Note: the PDK is modified. The flow below ran on IHP SG13G2 with a modified .lib file, in which the cells' delays, pin capacitances and power were randomly rescaled. The results are therefore not those of the original IHP SG13G2. The other PDK files (.lef, .gds, wire RC) are unchanged.

[src/rtl/uart_tx_arbiter.sv]
// Round-robin arbiter sharing one UART byte channel among NUM_REQ requesters, with lock/burst/timeout release.
// Latency 1 cycle from accept to out_valid; req_ready follows output slot_free so out_ready stalls propagate combinationally.
module uart_tx_arbiter #(
  parameter int NUM_REQ      = 2,
  parameter int DATA_WIDTH   = 8,
  parameter int MAX_BURST    = 16,
  parameter int LOCK_TIMEOUT = 255
) (
  input  logic                          clk,
  input  logic                          reset_n,
  input  logic [NUM_REQ-1:0]            req_valid,
  input  logic [NUM_REQ*DATA_WIDTH-1:0] req_data,
  input  logic [NUM_REQ-1:0]            req_lock,
  output logic [NUM_REQ-1:0]            req_ready,
  output logic                          out_valid,
  output logic [DATA_WIDTH-1:0]         out_data,
  input  logic                          out_ready,
  output logic                          grant_valid,
  output logic [$clog2(NUM_REQ)-1:0]    grant_id
);

  localparam int GW = $clog2(NUM_REQ);
  localparam int BW = (MAX_BURST > 0) ? $clog2(MAX_BURST + 1) : 1;
  localparam int IW = (LOCK_TIMEOUT > 0) ? $clog2(LOCK_TIMEOUT + 1) : 1;

  typedef enum logic {IDLE, GRANT} state_t;

  state_t                state_q;
  logic [GW-1:0]         grant_id_q;
  logic [GW-1:0]         rr_ptr_q;
  logic [BW-1:0]         burst_cnt_q;
  logic [IW-1:0]         idle_cnt_q;
  logic                  out_valid_q;
  logic [DATA_WIDTH-1:0] out_data_q;

  logic                  slot_free;
  logic                  g_valid;
  logic                  g_lock;
  logic [DATA_WIDTH-1:0] g_data;
  logic                  accept;
  logic                  burst_hit;
  logic                  timeout_hit;
  logic                  release_now;
  logic                  pick_vld;
  logic [GW-1:0]         pick_id;
  logic [GW-1:0]         next_ptr;

  function automatic int wrap_idx(input int s);
    return (s >= NUM_REQ) ? s - NUM_REQ : s;
  endfunction

  assign slot_free = !out_valid_q || out_ready;
  assign g_valid   = req_valid[grant_id_q];
  assign g_lock    = req_lock[grant_id_q];
  assign g_data    = req_data[grant_id_q*DATA_WIDTH +: DATA_WIDTH];
  assign accept    = (state_q == GRANT) && g_valid && slot_free;

  // Hits are evaluated on the pre-increment count so release lands on the Nth byte / Nth idle cycle.
  assign burst_hit   = (MAX_BURST > 0) && (burst_cnt_q == BW'(MAX_BURST - 1));
  assign timeout_hit = (LOCK_TIMEOUT > 0) && (idle_cnt_q >= IW'(LOCK_TIMEOUT - 1));
  assign release_now = (state_q == GRANT) &&
                       ((accept && (!g_lock || burst_hit)) ||
                        (!g_valid && (!g_lock || timeout_hit)));
  assign next_ptr    = (grant_id_q == GW'(NUM_REQ - 1)) ? '0 : grant_id_q + 1'b1;

  always_comb begin
    req_ready = '0;
    if (state_q == GRANT && slot_free) req_ready[grant_id_q] = 1'b1;
  end

  // Scan highest offset first so the requester nearest rr_ptr overwrites the others.
  always_comb begin
    pick_vld = 1'b0;
    pick_id  = '0;
    for (int k = NUM_REQ - 1; k >= 0; k--) begin
      if (req_valid[wrap_idx(int'(rr_ptr_q) + k)]) begin
        pick_vld = 1'b1;
        pick_id  = GW'(wrap_idx(int'(rr_ptr_q) + k));
      end
    end
  end

  always_ff @(posedge clk or negedge reset_n) begin
    if (!reset_n) begin
      state_q     <= IDLE;
      grant_id_q  <= '0;
      rr_ptr_q    <= '0;
      burst_cnt_q <= '0;
      idle_cnt_q  <= '0;
      out_valid_q <= 1'b0;
      out_data_q  <= '0;
    end else begin
      if (accept) begin
        out_valid_q <= 1'b1;
        out_data_q  <= g_data;
      end else if (out_ready) begin
        out_valid_q <= 1'b0;
      end

      case (state_q)
        IDLE: begin
          if (pick_vld) begin
            state_q     <= GRANT;
            grant_id_q  <= pick_id;
            burst_cnt_q <= '0;
            idle_cnt_q  <= '0;
          end
        end
        GRANT: begin
          if (accept && burst_cnt_q != '1) burst_cnt_q <= burst_cnt_q + 1'b1;
          if (accept || g_valid) begin
            idle_cnt_q <= '0;
          end else if (g_lock && idle_cnt_q != '1) begin
            idle_cnt_q <= idle_cnt_q + 1'b1;
          end
          if (release_now) begin
            state_q  <= IDLE;
            rr_ptr_q <= next_ptr;
          end
        end
        default: state_q <= IDLE;
      endcase
    end
  end

  assign out_valid   = out_valid_q;
  assign out_data    = out_data_q;
  assign grant_valid = (state_q == GRANT);
  assign grant_id    = grant_id_q;

endmodule

[config.mk]
export PLATFORM = ihp-sg13g2
export DESIGN_NAME = uart_tx_arbiter
export DESIGN_NICKNAME = d
export VERILOG_FILES = /design/src/rtl/uart_tx_arbiter.sv
export SDC_FILE = /design/constraint.sdc
export NUM_CORES = 1
export LEC_CHECK = 0
export BUFFER_PORTS_ARGS = -buffer_cell sg13g2_buf_2
export CAP_MARGIN = 10
export CORE_UTILIZATION = 40
export CTS_CLUSTER_DIAMETER = 50
export DETAILED_ROUTE_END_ITERATION = 8
export LIB_FILES = /design/modified/sg13g2_stdcell_typ_1p20V_25C.lib
export PLACE_DENSITY = 0.74
export SLEW_MARGIN = 5
export SYNTH_ARGS = -nofsm -noshare
export SYNTH_HDL_FRONTEND = slang
export SYNTH_SLANG_ARGS = --single-unit
export TNS_END_PERCENT = 30
[constraint.sdc]
create_clock -name clk -period 3.65 [get_ports clk]
set_input_delay 0.9125 -clock clk [delete_from_list [all_inputs] [get_ports clk]]
set_output_delay 0.9125 -clock clk [all_outputs]
set_load 0.01 [all_outputs]
[ihp-sg13g2_excerpts/config.mk]
# Some lines of ihp-sg13g2/config.mk
# A value set with ?= is a default, which the design's own settings replace.
export DONT_USE_CELLS += \
sg13g2_lgcp_1 \
sg13g2_sighold \
sg13g2_slgcp_1 \
sg13g2_dfrbp_2
export IO_PLACER_V ?= Metal2
export IO_PLACER_H ?= Metal3
export CORE_MARGIN ?= 17.5
export PLACE_DENSITY ?= 0.65
export MIN_ROUTING_LAYER    ?= Metal2
export MAX_ROUTING_LAYER    ?= Metal5
[ihp-sg13g2_excerpts/tech.lef]
# Some lines of ihp-sg13g2/lef/sg13g2_tech.lef
LAYER Metal1
  TYPE ROUTING ;
  DIRECTION HORIZONTAL ;
  PITCH 0.42 ;
  WIDTH 0.16 ;
END Metal1
LAYER Metal2
  TYPE ROUTING ;
  DIRECTION VERTICAL ;
  PITCH 0.48 ;
  WIDTH 0.20 ;
END Metal2
LAYER Metal3
  TYPE ROUTING ;
  DIRECTION HORIZONTAL ;
  PITCH 0.42 ;
  WIDTH 0.20 ;
END Metal3
LAYER Metal4
  TYPE ROUTING ;
  DIRECTION VERTICAL ;
  PITCH 0.48 ;
  WIDTH 0.20 ;
END Metal4
LAYER Metal5
  TYPE ROUTING ;
  DIRECTION HORIZONTAL ;
  PITCH 0.42 ;
  WIDTH 0.20 ;
END Metal5
# Some lines of ihp-sg13g2/lef/sg13g2_stdcell.lef
SITE CoreSite
  CLASS CORE ;
  SIZE 0.48 BY 3.78 ;
END CoreSite
[ihp-sg13g2_excerpts/setRC.tcl]
# Some lines of ihp-sg13g2/setRC.tcl
# Resistance in kohm and capacitance in pF, per um of wire. Final timing uses extracted values instead.
set_layer_rc -layer Metal2 -resistance 2.53519E-03 -capacitance 1.69121E-04
set_layer_rc -layer Metal3 -resistance 1.54329E-03 -capacitance 1.82832E-04
set_layer_rc -layer Metal4 -resistance 6.31424E-04 -capacitance 1.66454E-04
set_layer_rc -layer Metal5 -resistance 6.84051E-04 -capacitance 8.57431E-05
set_wire_rc -signal -resistance 2.07259E-03 -capacitance 1.73072E-04
set_wire_rc -clock -resistance 2.48603E-03 -capacitance 1.44812E-04
[ihp-sg13g2_excerpts/modified/cells.lib]
/* modified .lib: these are not the original PDK's values */
/* An excerpt, not the whole library; the values are the modified ones that the flow read. It holds,
   for a selection of cell families, the type with the most instances after synthesis (run 1). Some
   cells of the worst setup path after layout (run 1) are included. Some of that path's arcs have
   their delay table, with only the index points near the path's slews and loads. Further tables are
   examples, with their first few index points only. Other cells, attributes and tables are omitted.
   */
/* /design/modified/sg13g2_stdcell_typ_1p20V_25C.lib (modified) */
library (sg13g2_stdcell_typ_1p20V_25C) {
  delay_model : table_lookup;
  capacitive_load_unit (1,pf);
  leakage_power_unit : "1pW";
  time_unit : "1ns";
  voltage_unit : "1V";
  nom_voltage : 1.2;
  power_lut_template (POWER_7x7ds1) {
    variable_1 : input_transition_time;
    variable_2 : total_output_net_capacitance;
  }
  lu_table_template (TIMING_DELAY_7x7ds1) {
    variable_1 : input_net_transition;
    variable_2 : total_output_net_capacitance;
  }
  power_lut_template (passive_POWER_7x1ds1) {
    variable_1 : input_transition_time;
  }
  cell (sg13g2_a21oi_1) {
    area : 9.072;
    cell_leakage_power : 61.8176;
    pin (Y) {
      direction : "output";
      function : "!((A1*A2)+B1)";
      timing () {
        related_pin : "A1";
        timing_sense : negative_unate;
        timing_type : combinational;
        cell_rise (TIMING_DELAY_7x7ds1) {
          index_1 ("0.0186, 0.0966, 0.174");
          index_2 ("0.001, 0.0234");
          values ( \
            "0.0487866, 0.185851", \
            "0.0755537, 0.219608", \
            "0.0902061, 0.24799" \
          );
        }
      }
      internal_power () {
        related_pin : "B1";
        rise_power (POWER_7x7ds1) {
          index_1 ("0.0186, 0.0966, 0.174");
          index_2 ("0.001, 0.0234");
          values ( \
            "0.00220478, 0.00264468", \
            "0.00214634, 0.00240001", \
            "0.00229774, 0.00232475" \
          );
        }
      }
    }
    pin (A1) {
      direction : "input";
      capacitance : 0.00271253;
    }
    pin (A2) {
      direction : "input";
      capacitance : 0.00274454;
    }
    pin (B1) {
      direction : "input";
      capacitance : 0.00259046;
    }
  }
  cell (sg13g2_and2_1) {
    area : 9.072;
    cell_leakage_power : 52.2918;
    pin (X) {
      direction : "output";
      function : "(A*B)";
      timing () {
        related_pin : "A";
        timing_sense : positive_unate;
        timing_type : combinational;
        cell_rise (TIMING_DELAY_7x7ds1) {
          index_1 ("0.0186, 0.0966, 0.174");
          index_2 ("0.001, 0.0234, 0.039");
          values ( \
            "0.0908276, 0.185062, 0.244935", \
            "0.134927, 0.230496, 0.290265", \
            "0.163867, 0.260567, 0.320646" \
          );
        }
      }
    }
    pin (A) {
      direction : "input";
      capacitance : 0.0022883;
    }
    pin (B) {
      direction : "input";
      capacitance : 0.00228251;
    }
  }
  cell (sg13g2_buf_1) {
    area : 7.2576;
    cell_leakage_power : 41.9205;
    pin (X) {
      direction : "output";
      function : "A";
    }
    pin (A) {
      direction : "input";
      capacitance : 0.00235393;
    }
  }
  cell (sg13g2_buf_2) {
    area : 9.072;
    pin (X) {
      direction : "output";
      function : "A";
      timing () {
        related_pin : "A";
        timing_sense : positive_unate;
        timing_type : combinational;
        cell_rise (TIMING_DELAY_7x7ds1) {
          index_1 ("0.0186, 0.0966, 0.174");
          index_2 ("0.001, 0.0468, 0.078");
          values ( \
            "0.0448546, 0.100962, 0.135974", \
            "0.0748067, 0.131778, 0.166752", \
            "0.0941864, 0.152343, 0.18737" \
          );
        }
      }
    }
    pin (A) {
      direction : "input";
      capacitance : 0.00272403;
    }
  }
  cell (sg13g2_dfrbpq_1) {
    area : 48.9888;
    cell_leakage_power : 239.943;
    pin (Q) {
      direction : "output";
      function : "IQ";
      timing () {
        related_pin : "CLK";
        timing_sense : non_unate;
        timing_type : rising_edge;
        cell_rise (TIMING_DELAY_7x7ds1) {
          index_1 ("0.0186, 0.0966, 0.174");
          index_2 ("0.001, 0.0234, 0.039");
          values ( \
            "0.123486, 0.175029, 0.209249", \
            "0.153168, 0.205165, 0.239476", \
            "0.173446, 0.225348, 0.25965" \
          );
        }
      }
    }
    pin (CLK) {
      direction : "input";
      capacitance : 0.00293586;
      internal_power () {
        rise_power (passive_POWER_7x1ds1) {
          index_1 ("0.0186, 0.0966");
          values ( \
            "0.0121515, 0.0117266" \
          );
        }
      }
    }
    pin (D) {
      direction : "input";
      capacitance : 0.0015048;
    }
    pin (RESET_B) {
      direction : "input";
      capacitance : 0.00539186;
    }
    ff (IQ,IQN) {
      clear : "RESET_B'";
      clocked_on : "CLK";
      next_state : "D";
    }
  }
  cell (sg13g2_inv_1) {
    area : 5.4432;
    cell_leakage_power : 39.062;
    pin (Y) {
      direction : "output";
      function : "!(A)";
      timing () {
        related_pin : "A";
        timing_sense : negative_unate;
        timing_type : combinational;
        cell_rise (TIMING_DELAY_7x7ds1) {
          index_1 ("0.0186, 0.0966");
          index_2 ("0.001, 0.0234, 0.039");
          values ( \
            "0.0283793, 0.117158, 0.176829", \
            "0.0549701, 0.175783, 0.237832" \
          );
        }
      }
    }
    pin (A) {
      direction : "input";
      capacitance : 0.00338359;
    }
  }
  cell (sg13g2_mux2_1) {
    area : 18.144;
    cell_leakage_power : 140.413;
    pin (X) {
      direction : "output";
      function : "(!S*A0)+(S*A1)";
      timing () {
        related_pin : "A0";
        timing_sense : positive_unate;
        timing_type : combinational;
        cell_rise (TIMING_DELAY_7x7ds1) {
          index_1 ("0.0186, 0.0966, 0.174");
          index_2 ("0.001, 0.0234");
          values ( \
            "0.0839835, 0.159055", \
            "0.121735, 0.19716", \
            "0.147425, 0.2238" \
          );
        }
      }
    }
    pin (A0) {
      direction : "input";
      capacitance : 0.00280836;
    }
    pin (A1) {
      direction : "input";
      capacitance : 0.00291346;
    }
    pin (S) {
      direction : "input";
      capacitance : 0.00510081;
    }
  }
  cell (sg13g2_nand2_1) {
    area : 7.2576;
    cell_leakage_power : 60.9342;
    pin (Y) {
      direction : "output";
      function : "!(A*B)";
      timing () {
        related_pin : "B";
        timing_sense : negative_unate;
        timing_type : combinational;
        cell_fall (TIMING_DELAY_7x7ds1) {
          index_1 ("0.0186, 0.0966");
          index_2 ("0.001, 0.0234");
          values ( \
            "0.0350609, 0.128175", \
            "0.0596944, 0.16506" \
          );
        }
      }
      internal_power () {
        related_pin : "B";
        rise_power (POWER_7x7ds1) {
          index_1 ("0.0186, 0.0966, 0.174");
          index_2 ("0.001, 0.0234, 0.039");
          values ( \
            "0.00172634, 0.00185691, 0.00183506", \
            "0.00159133, 0.00173643, 0.00174103", \
            "0.00169429, 0.00168186, 0.0017147" \
          );
        }
      }
    }
    pin (A) {
      direction : "input";
      capacitance : 0.00239532;
    }
    pin (B) {
      direction : "input";
      capacitance : 0.00247184;
    }
  }
  cell (sg13g2_nand2b_1) {
    area : 9.072;
    pin (Y) {
      direction : "output";
      function : "!(!A_N*B)";
      timing () {
        related_pin : "A_N";
        timing_sense : positive_unate;
        timing_type : combinational;
        cell_rise (TIMING_DELAY_7x7ds1) {
          index_1 ("0.0186, 0.0966");
          index_2 ("0.001, 0.0234");
          values ( \
            "0.0520899, 0.117563", \
            "0.0854411, 0.151485" \
          );
        }
      }
    }
    pin (A_N) {
      direction : "input";
      capacitance : 0.00186101;
    }
    pin (B) {
      direction : "input";
      capacitance : 0.00251106;
    }
  }
  cell (sg13g2_nor2_1) {
    area : 7.2576;
    cell_leakage_power : 33.1694;
    pin (Y) {
      direction : "output";
      function : "!(A+B)";
      timing () {
        related_pin : "B";
        timing_sense : negative_unate;
        timing_type : combinational;
        cell_rise (TIMING_DELAY_7x7ds1) {
          index_1 ("0.0186, 0.0966");
          index_2 ("0.001, 0.0234");
          values ( \
            "0.0450135, 0.213213", \
            "0.0740642, 0.258049" \
          );
        }
      }
    }
    pin (A) {
      direction : "input";
      capacitance : 0.00383126;
    }
    pin (B) {
      direction : "input";
      capacitance : 0.00367802;
    }
  }
  cell (sg13g2_o21ai_1) {
    area : 9.072;
    cell_leakage_power : 62.0536;
    pin (Y) {
      direction : "output";
      function : "!((A1+A2)*B1)";
      timing () {
        related_pin : "A1";
        timing_sense : negative_unate;
        timing_type : combinational;
        cell_rise (TIMING_DELAY_7x7ds1) {
          index_1 ("0.0186, 0.0966");
          index_2 ("0.001, 0.0234, 0.039");
          values ( \
            "0.0641678, 0.214682, 0.317745", \
            "0.0915344, 0.245791, 0.349125" \
          );
        }
      }
    }
    pin (A1) {
      direction : "input";
      capacitance : 0.00330412;
    }
    pin (A2) {
      direction : "input";
      capacitance : 0.00327379;
    }
    pin (B1) {
      direction : "input";
      capacitance : 0.00314544;
    }
  }
  cell (sg13g2_or2_1) {
    area : 9.072;
    cell_leakage_power : 48.2559;
    pin (X) {
      direction : "output";
      function : "(A+B)";
      timing () {
        related_pin : "A";
        timing_sense : positive_unate;
        timing_type : combinational;
        cell_rise (TIMING_DELAY_7x7ds1) {
          index_1 ("0.0186, 0.0966, 0.174");
          index_2 ("0.001, 0.0234");
          values ( \
            "0.045657, 0.0990962", \
            "0.0757596, 0.129623", \
            "0.0951726, 0.14974" \
          );
        }
      }
    }
    pin (A) {
      direction : "input";
      capacitance : 0.00266625;
    }
    pin (B) {
      direction : "input";
      capacitance : 0.00248089;
    }
  }
  cell (sg13g2_xor2_1) {
    area : 14.5152;
    cell_leakage_power : 138.613;
    pin (X) {
      direction : "output";
      function : "(A^B)";
      timing () {
        related_pin : "A";
        timing_sense : non_unate;
        timing_type : combinational;
        cell_rise (TIMING_DELAY_7x7ds1) {
          index_1 ("0.0186, 0.0966");
          index_2 ("0.001, 0.0234, 0.039");
          values ( \
            "0.0734077, 0.238334, 0.351291", \
            "0.109175, 0.279709, 0.393034" \
          );
        }
      }
    }
    pin (A) {
      direction : "input";
      capacitance : 0.00654961;
    }
    pin (B) {
      direction : "input";
      capacitance : 0.0058546;
    }
  }
}
# results with the modified .lib
# ---- Word level (Yosys, flattened, before mapping)
# Index checks and enable logic that the tools add are counted.
# W data, S select, Z words.
dict set report totals {
  ff_bits 25
  latch_bits 0
  ram_bits 0
  mem_bits_ro 0
  memories 0
}
dict set report classes {
  n_addsub 6
  multipliers 0
  div_mod_pow 0
  magnitude_cmp 7
  n_eq_ne 6
  shift 1
  muxes 32
  n_bitwise 1
  reduce_logical 22
}
# cell count
set ops {}
lappend ops {{$lt A32 B3 Y1 const B} 2}
lappend ops {{$mux W32} 2}
lappend ops {{$mux W8} 3}
lappend ops {{$mux W1} 20}
lappend ops {{$pmux W8 S2} 1}
lappend ops {{$shiftx A16 B5 Y8} 1}
lappend ops {{$mux W5} 2}
lappend ops {{$pmux W5 S2} 1}
lappend ops {{$logic_and A1 B1 Y1} 9}
lappend ops {{$add A8 B1 Y8 const B} 1}
lappend ops {{$ge A8 B8 Y1 const B} 1}
lappend ops {{$ne A8 B8 Y1 const B} 1}
lappend ops {{$reduce_and A2 Y1} 4}
lappend ops {{$add A5 B1 Y5 const B} 1}
lappend ops {{$eq A5 B4 Y1 const B} 1}
lappend ops {{$logic_or A1 B1 Y1} 5}
lappend ops {{$ne A5 B5 Y1 const B} 1}
lappend ops {{$logic_not A1 Y1} 3}
lappend ops {{$ne A3 B1 Y1 const B} 1}
lappend ops {{$sub A1 B2 Y3 const B} 1}
lappend ops {{$sub A2 B2 Y3 const B} 1}
lappend ops {{$add A1 B1 Y2 const B} 1}
lappend ops {{$ge A1 B2 Y1 const B} 1}
lappend ops {{$ge A2 B2 Y1 const B} 1}
lappend ops {{10 further kinds} 10}

# ---- Logic depth before layout (Yosys ltp)
# Gate-level depths: netlist (run 1).
dict set report logic_depth {
  depth_word 10
  ltp_mapped 5
  ltp_nobuf 5
}

# ---- Least setup slack after synthesis (run 1)
# Ideal clock, no wire load.
dict set report synth_timing {
  kind {input -> output}
  startpoint {input port out_ready}
  endpoint {output port req_ready[0]}
  t_arrival_ps 1208
  required_ps 2738
  path_slack_ps 1529
  stages 3
  path_buffers 0
  path_cell_list {nand2b_1 nand2_1 nor2_1}
}
dict set report synth_between {
  elab_chain_len 3
}
# item line_no
set synth_lines {}
lappend synth_lines {{start: declaration} 17} ;# input logic out_ready,
lappend synth_lines {{$logic_or A1 B1 Y1} 52} ;# assign slot_free = !out_valid_q || out_ready;
lappend synth_lines {{$logic_and A1 B1 Y1} 68} ;# if (state_q == GRANT && slot_free) req_ready[grant_id_q] = 1'b1;
lappend synth_lines {{$mux W2} 68}
lappend synth_lines {{end: declaration} 14} ;# output logic [NUM_REQ-1:0] req_ready,
# Every way passes these cells.

# ---- Worst setup path after layout (run 1)
dict set report layout_timing {
  startpoint {input port out_ready}
  endpoint {output port req_ready[1]}
}
# Same word-level chain as after synthesis.

# ---- Use of the excerpt's cells after synthesis (run 1)
# cell count total_area_um2
set synth_cells_by_type {}
lappend synth_cells_by_type {dfrbpq_1 25 1224.7}
lappend synth_cells_by_type {a21oi_1 19 172.4}
lappend synth_cells_by_type {nand2_1 19 137.9}
lappend synth_cells_by_type {nor2_1 18 130.6}
lappend synth_cells_by_type {o21ai_1 14 127.0}
lappend synth_cells_by_type {and2_1 10 90.7}
lappend synth_cells_by_type {inv_1 6 32.7}
lappend synth_cells_by_type {buf_1 3 21.8}
lappend synth_cells_by_type {mux2_1 2 36.3}
lappend synth_cells_by_type {xor2_1 2 29.0}
lappend synth_cells_by_type {nand2b_1 2 18.1}
lappend synth_cells_by_type {or2_1 2 18.1}
lappend synth_cells_by_type {{types not in the excerpt (12)} 28 328.3}
lappend synth_cells_by_type {{all cells} 150 2367.7}

# ---- Cell delays on the worst setup path of the routed design (run 1)
# Extracted parasitics: loads include the wires, and delays are computed at the effective capacitance, not at the whole load.
dict set report layout_path_start {
  kind {input -> output}
  port_arrival_ns 0.9125
}
# cell pins edges input_wire_delay_ns input_transition_ns fanout load_pF arc_delay_ns
set layout_arcs {}
lappend layout_arcs {buf_2 A->X rise->rise 0.0000 0.0001 1 0.0041 0.0415}
lappend layout_arcs {nand2b_1 A_N->Y rise->rise 0.0000 0.0158 5 0.0199 0.1060}
lappend layout_arcs {nand2_1 B->Y rise->fall 0.0002 0.0928 2 0.0085 0.0938}
lappend layout_arcs {nor2_1 B->Y fall->rise 0.0000 0.0726 1 0.0042 0.0906}
lappend layout_arcs {buf_2 A->X rise->rise 0.0000 0.0778 1 0.0133 0.0827}
dict set report layout_capture {
  t_arrival_ns 1.3276
  required_ns 2.7375
  path_slack_ns 1.4099
}

# results with the modified .lib
==> impl_metrics.env, run 1 <==
export IMPL_yosysWarningCount=1
export IMPL_power_internal_uw=689.6
export IMPL_power_switching_uw=260.7
export IMPL_core_um2=5481
export IMPL_vias=1160
export IMPL_tap_cells=0
export IMPL_pwr_share_comb_pct=27.7
export IMPL_overflow=0
export IMPL_gp_congestion=0.4579
export IMPL_h_tree_depth=2
export IMPL_drt_wl_total_mm=4.578
export IMPL_finalCritPeriodShare_pct=61.37
export IMPL_syn_nets=173
export IMPL_ctsRootBufferMaster="buf_4"
export IMPL_drt_initial_drc_count=53
export IMPL_stdcell_count=199
export IMPL_drv_fanout=0
export IMPL_ys_types=24
export IMPL_ir_drop_uv=2018
export IMPL_die_w_um=111.9
export IMPL_crit_arrival_ps=1330
export IMPL_register_area_um2=1225
export IMPL_cts_tree="done"
export IMPL_finish_net_count=221
export IMPL_rows=19
export IMPL_required_ps=2740
export IMPL_clk_pin_slew_ps=40
export IMPL_design_area_um2=2818
export IMPL_syn_avg_cell_area_um2=15.79
export IMPL_placed_area_um2=2729
export IMPL_hpwl_mm=3.667
export IMPL_p_per_area_nw_per_um2=337.3
export IMPL_cp_common_cell="buf_2"
export IMPL_start_kind="primary input"
export IMPL_dp_slack_ps=1404
export IMPL_yosysTopAreaCellShare_pct=51.73
export IMPL_postCtsSetupBuffers=0
export IMPL_switching_share_pct=27.43
export IMPL_clock_path_buffers=2
export IMPL_routed_via_density=5.829
export IMPL_die_height_um=111.9
export IMPL_antenna_found_initial=0
export IMPL_multi_input_area_um2=1089
export IMPL_seq_area_frac_synth_pct=51.73
export IMPL_endpoint_kind="output port"
export IMPL_final_hold_violation_count=0
export IMPL_finalSetupViolCount=0
export IMPL_postCtsHoldBufs=0
export IMPL_slew_violations=0
export IMPL_setup_ws_ps=1410
export IMPL_worstPathMaxFanout=5
export IMPL_final_antenna_net_count=0
export IMPL_p_seq_share_pct=60.7
export IMPL_dieArea_um2=12530
export IMPL_maxSlewHeadroom_pct=83.91
export IMPL_yosys_area_top_type="dfrbpq_1"
export IMPL_status="complete, no violations"
export IMPL_grt_first_pass_wirelength_mm=7.783
export IMPL_final_cell_mix="35 x buf_2, 25 x dfrbpq_1, 19 x nand2_1, 19 x a21oi_1, 18 x nor2_1"
export IMPL_p_leak_nw=80.27
export IMPL_n_fill_cell=337
export IMPL_cts_made_buffers=5
export IMPL_area_growth_pct=19.00
export IMPL_clkPwrFrac_pct=11.7
export IMPL_fmax_mhz=446.4
export IMPL_slowest_delay_ps=110
export IMPL_final_common_cell="buf_2"
export IMPL_netlist_area_um2=2368
export IMPL_io_buffers=35
export IMPL_cap_violations=0
export IMPL_min_period_ps=2240
export IMPL_diodes=0
export IMPL_insertion_delay_ps=150
export IMPL_synth_area_top_cells="dfrbpq_1 52%, a21oi_1 7.3%, nand2_1 5.8%"
export IMPL_io_pins=36
export IMPL_initial_core_util_pct=43.20
export IMPL_post_route_drc_count=0
export IMPL_ys_seq_elements=25
export IMPL_finClkSkew_ps=3.578
export IMPL_grt_pass1_vias=1256
export IMPL_grt_max_degree=9
export IMPL_synthCells=150
export IMPL_dr_pass1_iters=4
export IMPL_rsz0062_at_grt="no"
export IMPL_track_usage_pct=5.462
export IMPL_setup_tns_ps=0
export IMPL_crit_slowest_cell="nand2b_1"
export IMPL_crit_chain="buf_2, nand2b_1, nand2_1, nor2_1, buf_2"
export IMPL_cts_sinks=25
export IMPL_min_delay_path_class="flop to flop"
export IMPL_wl_per_cell_um=23.01
export IMPL_drive_gt1_share_pct=22.11
export IMPL_tightest_slew_ps=403.4
export IMPL_cts_resized=0
export IMPL_dp_cells=191
export IMPL_holdWs_ps=233.3
export IMPL_criticalPathCategory="primary input to output port"
[path summary, 6_finish.rpt]
kind                                         start  slack (ps)                      end  cells after the start
setup / recovery                         out_ready        1410             req_ready[1]                      5
hold / removal             out_data[2]$_DFFE_PN0P_         230  out_data[2]$_DFFE_PN0P_                      2
setup reg to reg              grant_id$_DFFE_PN0P_        2280     rr_ptr_q$_DFFE_PN0P_                      6
hold reg to reg            out_data[2]$_DFFE_PN0P_         230  out_data[2]$_DFFE_PN0P_                      2
max in group asynchronous                  reset_n        2310     grant_id$_DFFE_PN0P_                      3
min in group asynchronous                  reset_n         910  out_data[1]$_DFFE_PN0P_                      1
[cells in the mapped netlist, drive strengths merged]
cell	instances
a21oi	19
a221oi	1
a22oi	2
and2	10
and3	4
and4	5
buf	3
dfrbpq	25
inv	6
mux2	3
nand2	19
nand2b	2
nand3	6
nand4	1
nor2	18
nor2b	2
nor3	5
o21ai	14
or2	2
or3	1
xor2	2
[power by group through the flow]
stage	clock (mW)	combinational (mW)	sequential (mW)
floorplan	0	0.152	0.586
global placement	0	0.256	0.580
detailed placement	0	0.263	0.582
CTS	0.113	0.265	0.578
global route	0.124	0.302	0.585
finish	0.111	0.263	0.577
[through the flow]
stage	power, mW	utilization (%)
floorplan	0.7376	-
global placement	0.8358	49.78
detailed placement	0.8456	49.78
CTS	0.9556	51.41
global route	1.011	51.41
finish	0.9503	51.41
[per-layer routing]
metal	track usage [%]	wire length, um	up-vias
Metal5	0	0	-
Metal4	0	15	0
Metal3	8.638	2022	4
Metal2	13.84	2540	518
Metal1	-	-	638
[logic make-up after synthesis]
logic type,Yosys count,share of synthesized area (%)
compound gates,36,14.17
xor+xnor,2,1.226
buf+inv,9,2.299
flops,25,51.73
mux,3,2.376
simple gates,75,28.20
[cell type report]
class	count	area share [%]
Clock buffer	5	2.576
Clock inverter	3	0.5795
Inverter	6	1.159
Multi-Input combinational cell	116	38.63
Sequential cell	25	43.46
Timing Repair Buffer	44	13.59
[registers in the layout (all words and copies together) (netlist names)]
| signal | flops |
|---|---|
| burst_cnt_q | 5 |
| grant_id | 1 |
| grant_valid | 1 |
| idle_cnt_q | 8 |
| out_data | 8 |
| out_valid | 1 |
| rr_ptr_q | 1 |
[critical path, delay by kind of cell]
family | cells | cell delay, ps
buffers and inverters | 2 | 120
and+or+nand+nor | 3 | 290
Note: power is estimated with default switching activity, not from simulation.
==> run 2, diff against run 1 <==
--- a/config.mk
+++ b/config.mk
@@ -11,7 +11,7 @@
 export CTS_CLUSTER_DIAMETER = 50
 export DETAILED_ROUTE_END_ITERATION = 8
 export LIB_FILES = /design/modified/sg13g2_stdcell_typ_1p20V_25C.lib
-export PLACE_DENSITY = 0.74
+export PLACE_DENSITY = 0.77
 export SLEW_MARGIN = 5
 export SYNTH_ARGS = -nofsm -noshare
 export SYNTH_HDL_FRONTEND = slang
==> constraint.sdc (replaced) <==
create_clock -name clk -period 1.9 [get_ports clk]
set_input_delay 0.475 -clock clk [delete_from_list [all_inputs] [get_ports clk]]
set_output_delay 0.475 -clock clk [all_outputs]
set_load 0.01 [all_outputs]
# results with the modified .lib
==> impl_metrics.env, run 2 (synthesis gave the netlist of run 1 again) <==
export IMPL_dp_cells=191
export IMPL_holdWs_ps=234.1
export IMPL_grt_max_degree=9
export IMPL_cap_violations=0
export IMPL_ir_drop_uv=4985
export IMPL_track_usage_pct=5.139
export IMPL_cts_made_buffers=5
export IMPL_io_pins=36
export IMPL_h_tree_depth=2
export IMPL_clk_pin_slew_ps=40
export IMPL_required_ps=1960
export IMPL_r2r_end="rr_ptr_q$_DFFE_PN0P_"
export IMPL_vias=1159
export IMPL_setup_ws_ps=502.2
export IMPL_final_cell_mix="35 x buf_2, 25 x dfrbpq_1, 19 x nand2_1, 19 x a21oi_1, 18 x nor2_1"
export IMPL_routed_via_density=5.824
export IMPL_n_fill_cell=318
export IMPL_cp_depth=6
export IMPL_grt_first_pass_wirelength_mm=7.272
export IMPL_crit_slowest_cell="and4_1"
export IMPL_fmax_mhz=715.4
export IMPL_cts_sinks=25
export IMPL_setup_tns_ps=0
export IMPL_drive_gt1_share_pct=22.11
export IMPL_status="complete, no violations"
export IMPL_overflow=0
export IMPL_ctsRootBufferMaster="buf_4"
export IMPL_core_um2=5481
export IMPL_maxSlewHeadroom_pct=85.17
export IMPL_reg2reg_from="grant_id$_DFFE_PN0P_"
export IMPL_reg2reg_slack_ps=620
export IMPL_slowest_delay_ps=280
export IMPL_drt_initial_drc_count=96
export IMPL_finalCritPeriodShare_pct=73.57
export IMPL_wl_per_cell_um=21.97
export IMPL_rows=19
export IMPL_hpwl_mm=3.526
export IMPL_worstPathMaxFanout=6
export IMPL_dr_pass1_iters=4
export IMPL_cts_resized=0
export IMPL_finClkSkew_ps=3.012
export IMPL_p_leak_nw=81.34
export IMPL_finalSetupViolCount=0
export IMPL_insertion_delay_ps=150
export IMPL_endpoint_kind="flop"
export IMPL_worstSetupStartpoint="req_valid[1]"
export IMPL_endpoint="rr_ptr_q$_DFFE_PN0P_"
export IMPL_min_delay_path_class="flop to flop"
export IMPL_slew_violations=0
export IMPL_tap_cells=0
export IMPL_die_w_um=111.9
export IMPL_stdcell_count=199
export IMPL_criticalPathCategory="primary input to flop"
export IMPL_io_buffers=35
export IMPL_cts_tree="done"
export IMPL_final_common_cell="buf_2"
export IMPL_drt_wl_total_mm=4.372
export IMPL_tightest_slew_ps=371.9
export IMPL_initial_core_util_pct=43.20
export IMPL_area_growth_pct=19.00
export IMPL_finish_net_count=221
export IMPL_ff2ff_path_depth=5
export IMPL_postCtsHoldBufs=0
export IMPL_rsz0062_at_grt="no"
export IMPL_post_route_drc_count=0
export IMPL_gp_congestion=0.4677
export IMPL_start_kind="primary input"
export IMPL_antenna_found_initial=0
export IMPL_crit_chain="buf_2, mux2_2, nor3_1, and4_1, or3_1, mux2_1"
export IMPL_final_antenna_net_count=0
export IMPL_clock_path_buffers=2
export IMPL_dieArea_um2=12530
export IMPL_grt_pass1_vias=1215
export IMPL_critPathBufInv=1
export IMPL_drv_fanout=0
export IMPL_p_per_area_nw_per_um2=643.9
export IMPL_diodes=0
export IMPL_min_period_ps=1398
export IMPL_die_height_um=111.9
export IMPL_dp_slack_ps=360.9
export IMPL_postCtsSetupBuffers=0
export IMPL_crit_family="simple AND/OR/NAND/NOR gates"
export IMPL_crit_arrival_ps=1460
export IMPL_total_power_mw=1.814
export IMPL_final_hold_violation_count=0
run 2: cell counts in the layout (fill, tap and decap cells not counted):
Identical to the previous run, type by type.
run 2: power breakdown:
part / switching, mW / internal (mW) / total [mW]
clock: 0.117 / 0.0874 / 0.205
sequential: 0.0772 / 1.04 / 1.11
combinational: 0.295 / 0.202 / 0.497
run 2: layout make-up:
type	count	area, um2	area share (%)
Clock buffer	5	72.58	2.576
Inverter	6	32.66	1.159
Timing Repair Buffer	44	382.8	13.59
Sequential cell	25	1225	43.46
Multi-Input combinational cell	116	1089	38.63
Clock inverter	3	16.33	0.5795
run 2: worst min path at each step:
stage / startpoint / endpoint / slack (ps) / depth (start not counted)
final: out_data[5]$_DFFE_PN0P_ / out_data[5]$_DFFE_PN0P_ / 230 / 2
after CTS: out_data[1]$_DFFE_PN0P_ / out_data[1]$_DFFE_PN0P_ / 240 / 2
after global routing: out_data[5]$_DFFE_PN0P_ / out_data[5]$_DFFE_PN0P_ / 250 / 2
after detailed placement: out_data[1]$_DFFE_PN0P_ / out_data[1]$_DFFE_PN0P_ / 230 / 2
after global placement: out_data[2]$_DFFE_PN0P_ / out_data[2]$_DFFE_PN0P_ / 230 / 2
after floorplan: burst_cnt_q[0]$_DFFE_PN0P_ / burst_cnt_q[0]$_DFFE_PN0P_ / 230 / 1
run 2: layer usage:
metal / GRT usage (%) / wire length (um) / up-vias
Metal1: - / - / 638
Metal2: 12.61 / 2287 / 505
Metal3: 8.435 / 2008 / 16
Metal4: 0 / 76 / 0
Metal5: 0 / 0 / -
run 2: tightest hold or removal path, stage by stage, from the launching register on:
cell and delay [ps]:
dfrbpq_1 140, nand2_1 30, o21ai_1 30
run 2: per-stage QoR:
step,instance area (um2),util (%)
after floorplan,2368,-
after global placement,2729,49.78
after detailed placement,2729,49.78
after CTS,2818,51.41
after global routing,2818,51.41
final,2818,51.41
==> run 3, diff against run 2 <==
--- a/config.mk
+++ b/config.mk
@@ -11,7 +11,7 @@
 export CTS_CLUSTER_DIAMETER = 50
 export DETAILED_ROUTE_END_ITERATION = 8
 export LIB_FILES = /design/modified/sg13g2_stdcell_typ_1p20V_25C.lib
-export PLACE_DENSITY = 0.77
+export PLACE_DENSITY = 0.74
 export SLEW_MARGIN = 5
 export SYNTH_ARGS = -nofsm -noshare
 export SYNTH_HDL_FRONTEND = slang
==> constraint.sdc (replaced) <==
create_clock -name clk -period 1.3 [get_ports clk]
set_input_delay 0.325 -clock clk [delete_from_list [all_inputs] [get_ports clk]]
set_output_delay 0.325 -clock clk [all_outputs]
set_load 0.01 [all_outputs]
# results with the modified .lib
==> impl_metrics.env, run 3 (synthesis gave the netlist of run 1 again) <==
export IMPL_tap_cells=0
export IMPL_overflow=0
export IMPL_n_fill_cell=313
export IMPL_holdWs_ps=234.6
export IMPL_clock_path_buffers=2
export IMPL_gp_congestion=0.4587
export IMPL_setup_tns_ps=0
export IMPL_start_kind="flop"
export IMPL_final_antenna_net_count=0
export IMPL_dieArea_um2=12530
export IMPL_grt_pass1_vias=1268
export IMPL_crit_arrival_ps=1250
export IMPL_postCtsSetupBuffers=0
export IMPL_dr_pass1_iters=4
export IMPL_clk_pin_slew_ps=40
export IMPL_placed_area_um2=2809
export IMPL_required_ps=1360
export IMPL_final_hold_violation_count=0
export IMPL_p_per_area_nw_per_um2=934.4
export IMPL_min_delay_path_class="flop to flop"
export IMPL_rows=19
export IMPL_finish_net_count=232
export IMPL_status="complete, no violations"
export IMPL_maxSlewHeadroom_pct=87.16
export IMPL_wl_per_cell_um=22.21
export IMPL_vias=1243
export IMPL_endpoint_kind="flop"
export IMPL_core_um2=5481
export IMPL_drt_wl_total_mm=4.665
export IMPL_ctsRootBufferMaster="buf_4"
export IMPL_dp_cells=202
export IMPL_area_growth_pct=22.38
export IMPL_min_period_ps=1189
export IMPL_final_cell_mix="35 x buf_2, 25 x dfrbpq_1, 20 x buf_1"
export IMPL_criticalPathCategory="flop to flop"
export IMPL_post_route_util_pct=52.86
export IMPL_ir_drop_uv=5662
export IMPL_final_common_cell="buf_2"
export IMPL_cts_made_buffers=5
export IMPL_dp_slack_ps=-27.94
export IMPL_finClkSkew_ps=2.196
export IMPL_io_buffers=35
export IMPL_postCtsHoldBufs=0
export IMPL_routed_via_density=5.919
export IMPL_cts_sinks=25
export IMPL_insertion_delay_ps=160
export IMPL_finalSetupViolCount=0
export IMPL_worstPathMaxFanout=5
export IMPL_wl_metal2_mm=2.536
export IMPL_cts_tree="done"
export IMPL_post_route_drc_count=0
export IMPL_drt_initial_drc_count=87
export IMPL_p_leak_nw=79.85
export IMPL_tightest_slew_ps=322.0
export IMPL_cts_resized=0
export IMPL_rsz0062_at_grt="no"
export IMPL_h_tree_depth=2
export IMPL_dr_wl_metal4_um=96
export IMPL_design_area_um2=2898
export IMPL_slew_violations=0
export IMPL_cap_violations=0
export IMPL_antenna_found_initial=0
export IMPL_total_power_mw=2.708
export IMPL_stdcell_count=210
export IMPL_track_usage_pct=5.537
export IMPL_grt_max_degree=9
export IMPL_grt_first_pass_wirelength_mm=7.768
export IMPL_die_height_um=111.9
export IMPL_finalCritPeriodShare_pct=91.45
export IMPL_hpwl_mm=3.758
export IMPL_fmax_mhz=841.2
export IMPL_die_w_um=111.9
export IMPL_drv_fanout=0
export IMPL_diodes=0
export IMPL_setup_ws_ps=111.2
export IMPL_drive_gt1_share_pct=20.95
export IMPL_wl_metal3_mm=2.032
export IMPL_initial_core_util_pct=43.20
export IMPL_io_pins=36
-- run 3: area by class of cell --
cell class	count	area (um2)	share of cell area, %
sequential	25	1225	42.27
inverter	6	32.66	1.127
clock inverter	3	16.33	0.5636
multi-input combinational	116	1089	37.57
timing repair buffer	55	462.7	15.97
clock buffer	5	72.58	2.505
-- run 3: final timing paths --
path                                                 from                    endpoint  slack (ps)  cells past startpoint
min in group asynchronous                         reset_n   idle_cnt_q[5]$_DFFE_PN0P_         360                      1
max in group asynchronous                         reset_n  burst_cnt_q[0]$_DFFE_PN0P_         710                      2
worst max-delay path            idle_cnt_q[6]$_DFFE_PN0P_        rr_ptr_q$_DFFE_PN0P_         110                      5
worst min-delay path              out_data[7]$_DFFE_PN0P_     out_data[7]$_DFFE_PN0P_         230                      2
worst min register to register    out_data[7]$_DFFE_PN0P_     out_data[7]$_DFFE_PN0P_         230                      2
worst max register to register  idle_cnt_q[6]$_DFFE_PN0P_        rr_ptr_q$_DFFE_PN0P_         110                      5
-- run 3: metal layers --
metal	global-route usage, %	vias up	part of all wire (%)
Metal5	0	-	0
Metal1	-	660	-
Metal3	8.203	20	44
Metal2	14.64	563	54
Metal4	0.1150	0	2.1
-- run 3: critical path, cell delays in order, from the launching register on --
cell	delay [ps]
dfrbpq_1	170
nand4_1	200
nor3_1	190
and4_1	280
or3_1	80
mux2_1	170
-- run 3: report_power, final --
part | switching (mW) | internal [mW]
logic | 0.471 | 0.317
registers | 0.100 | 1.51
clock network | 0.179 | 0.128
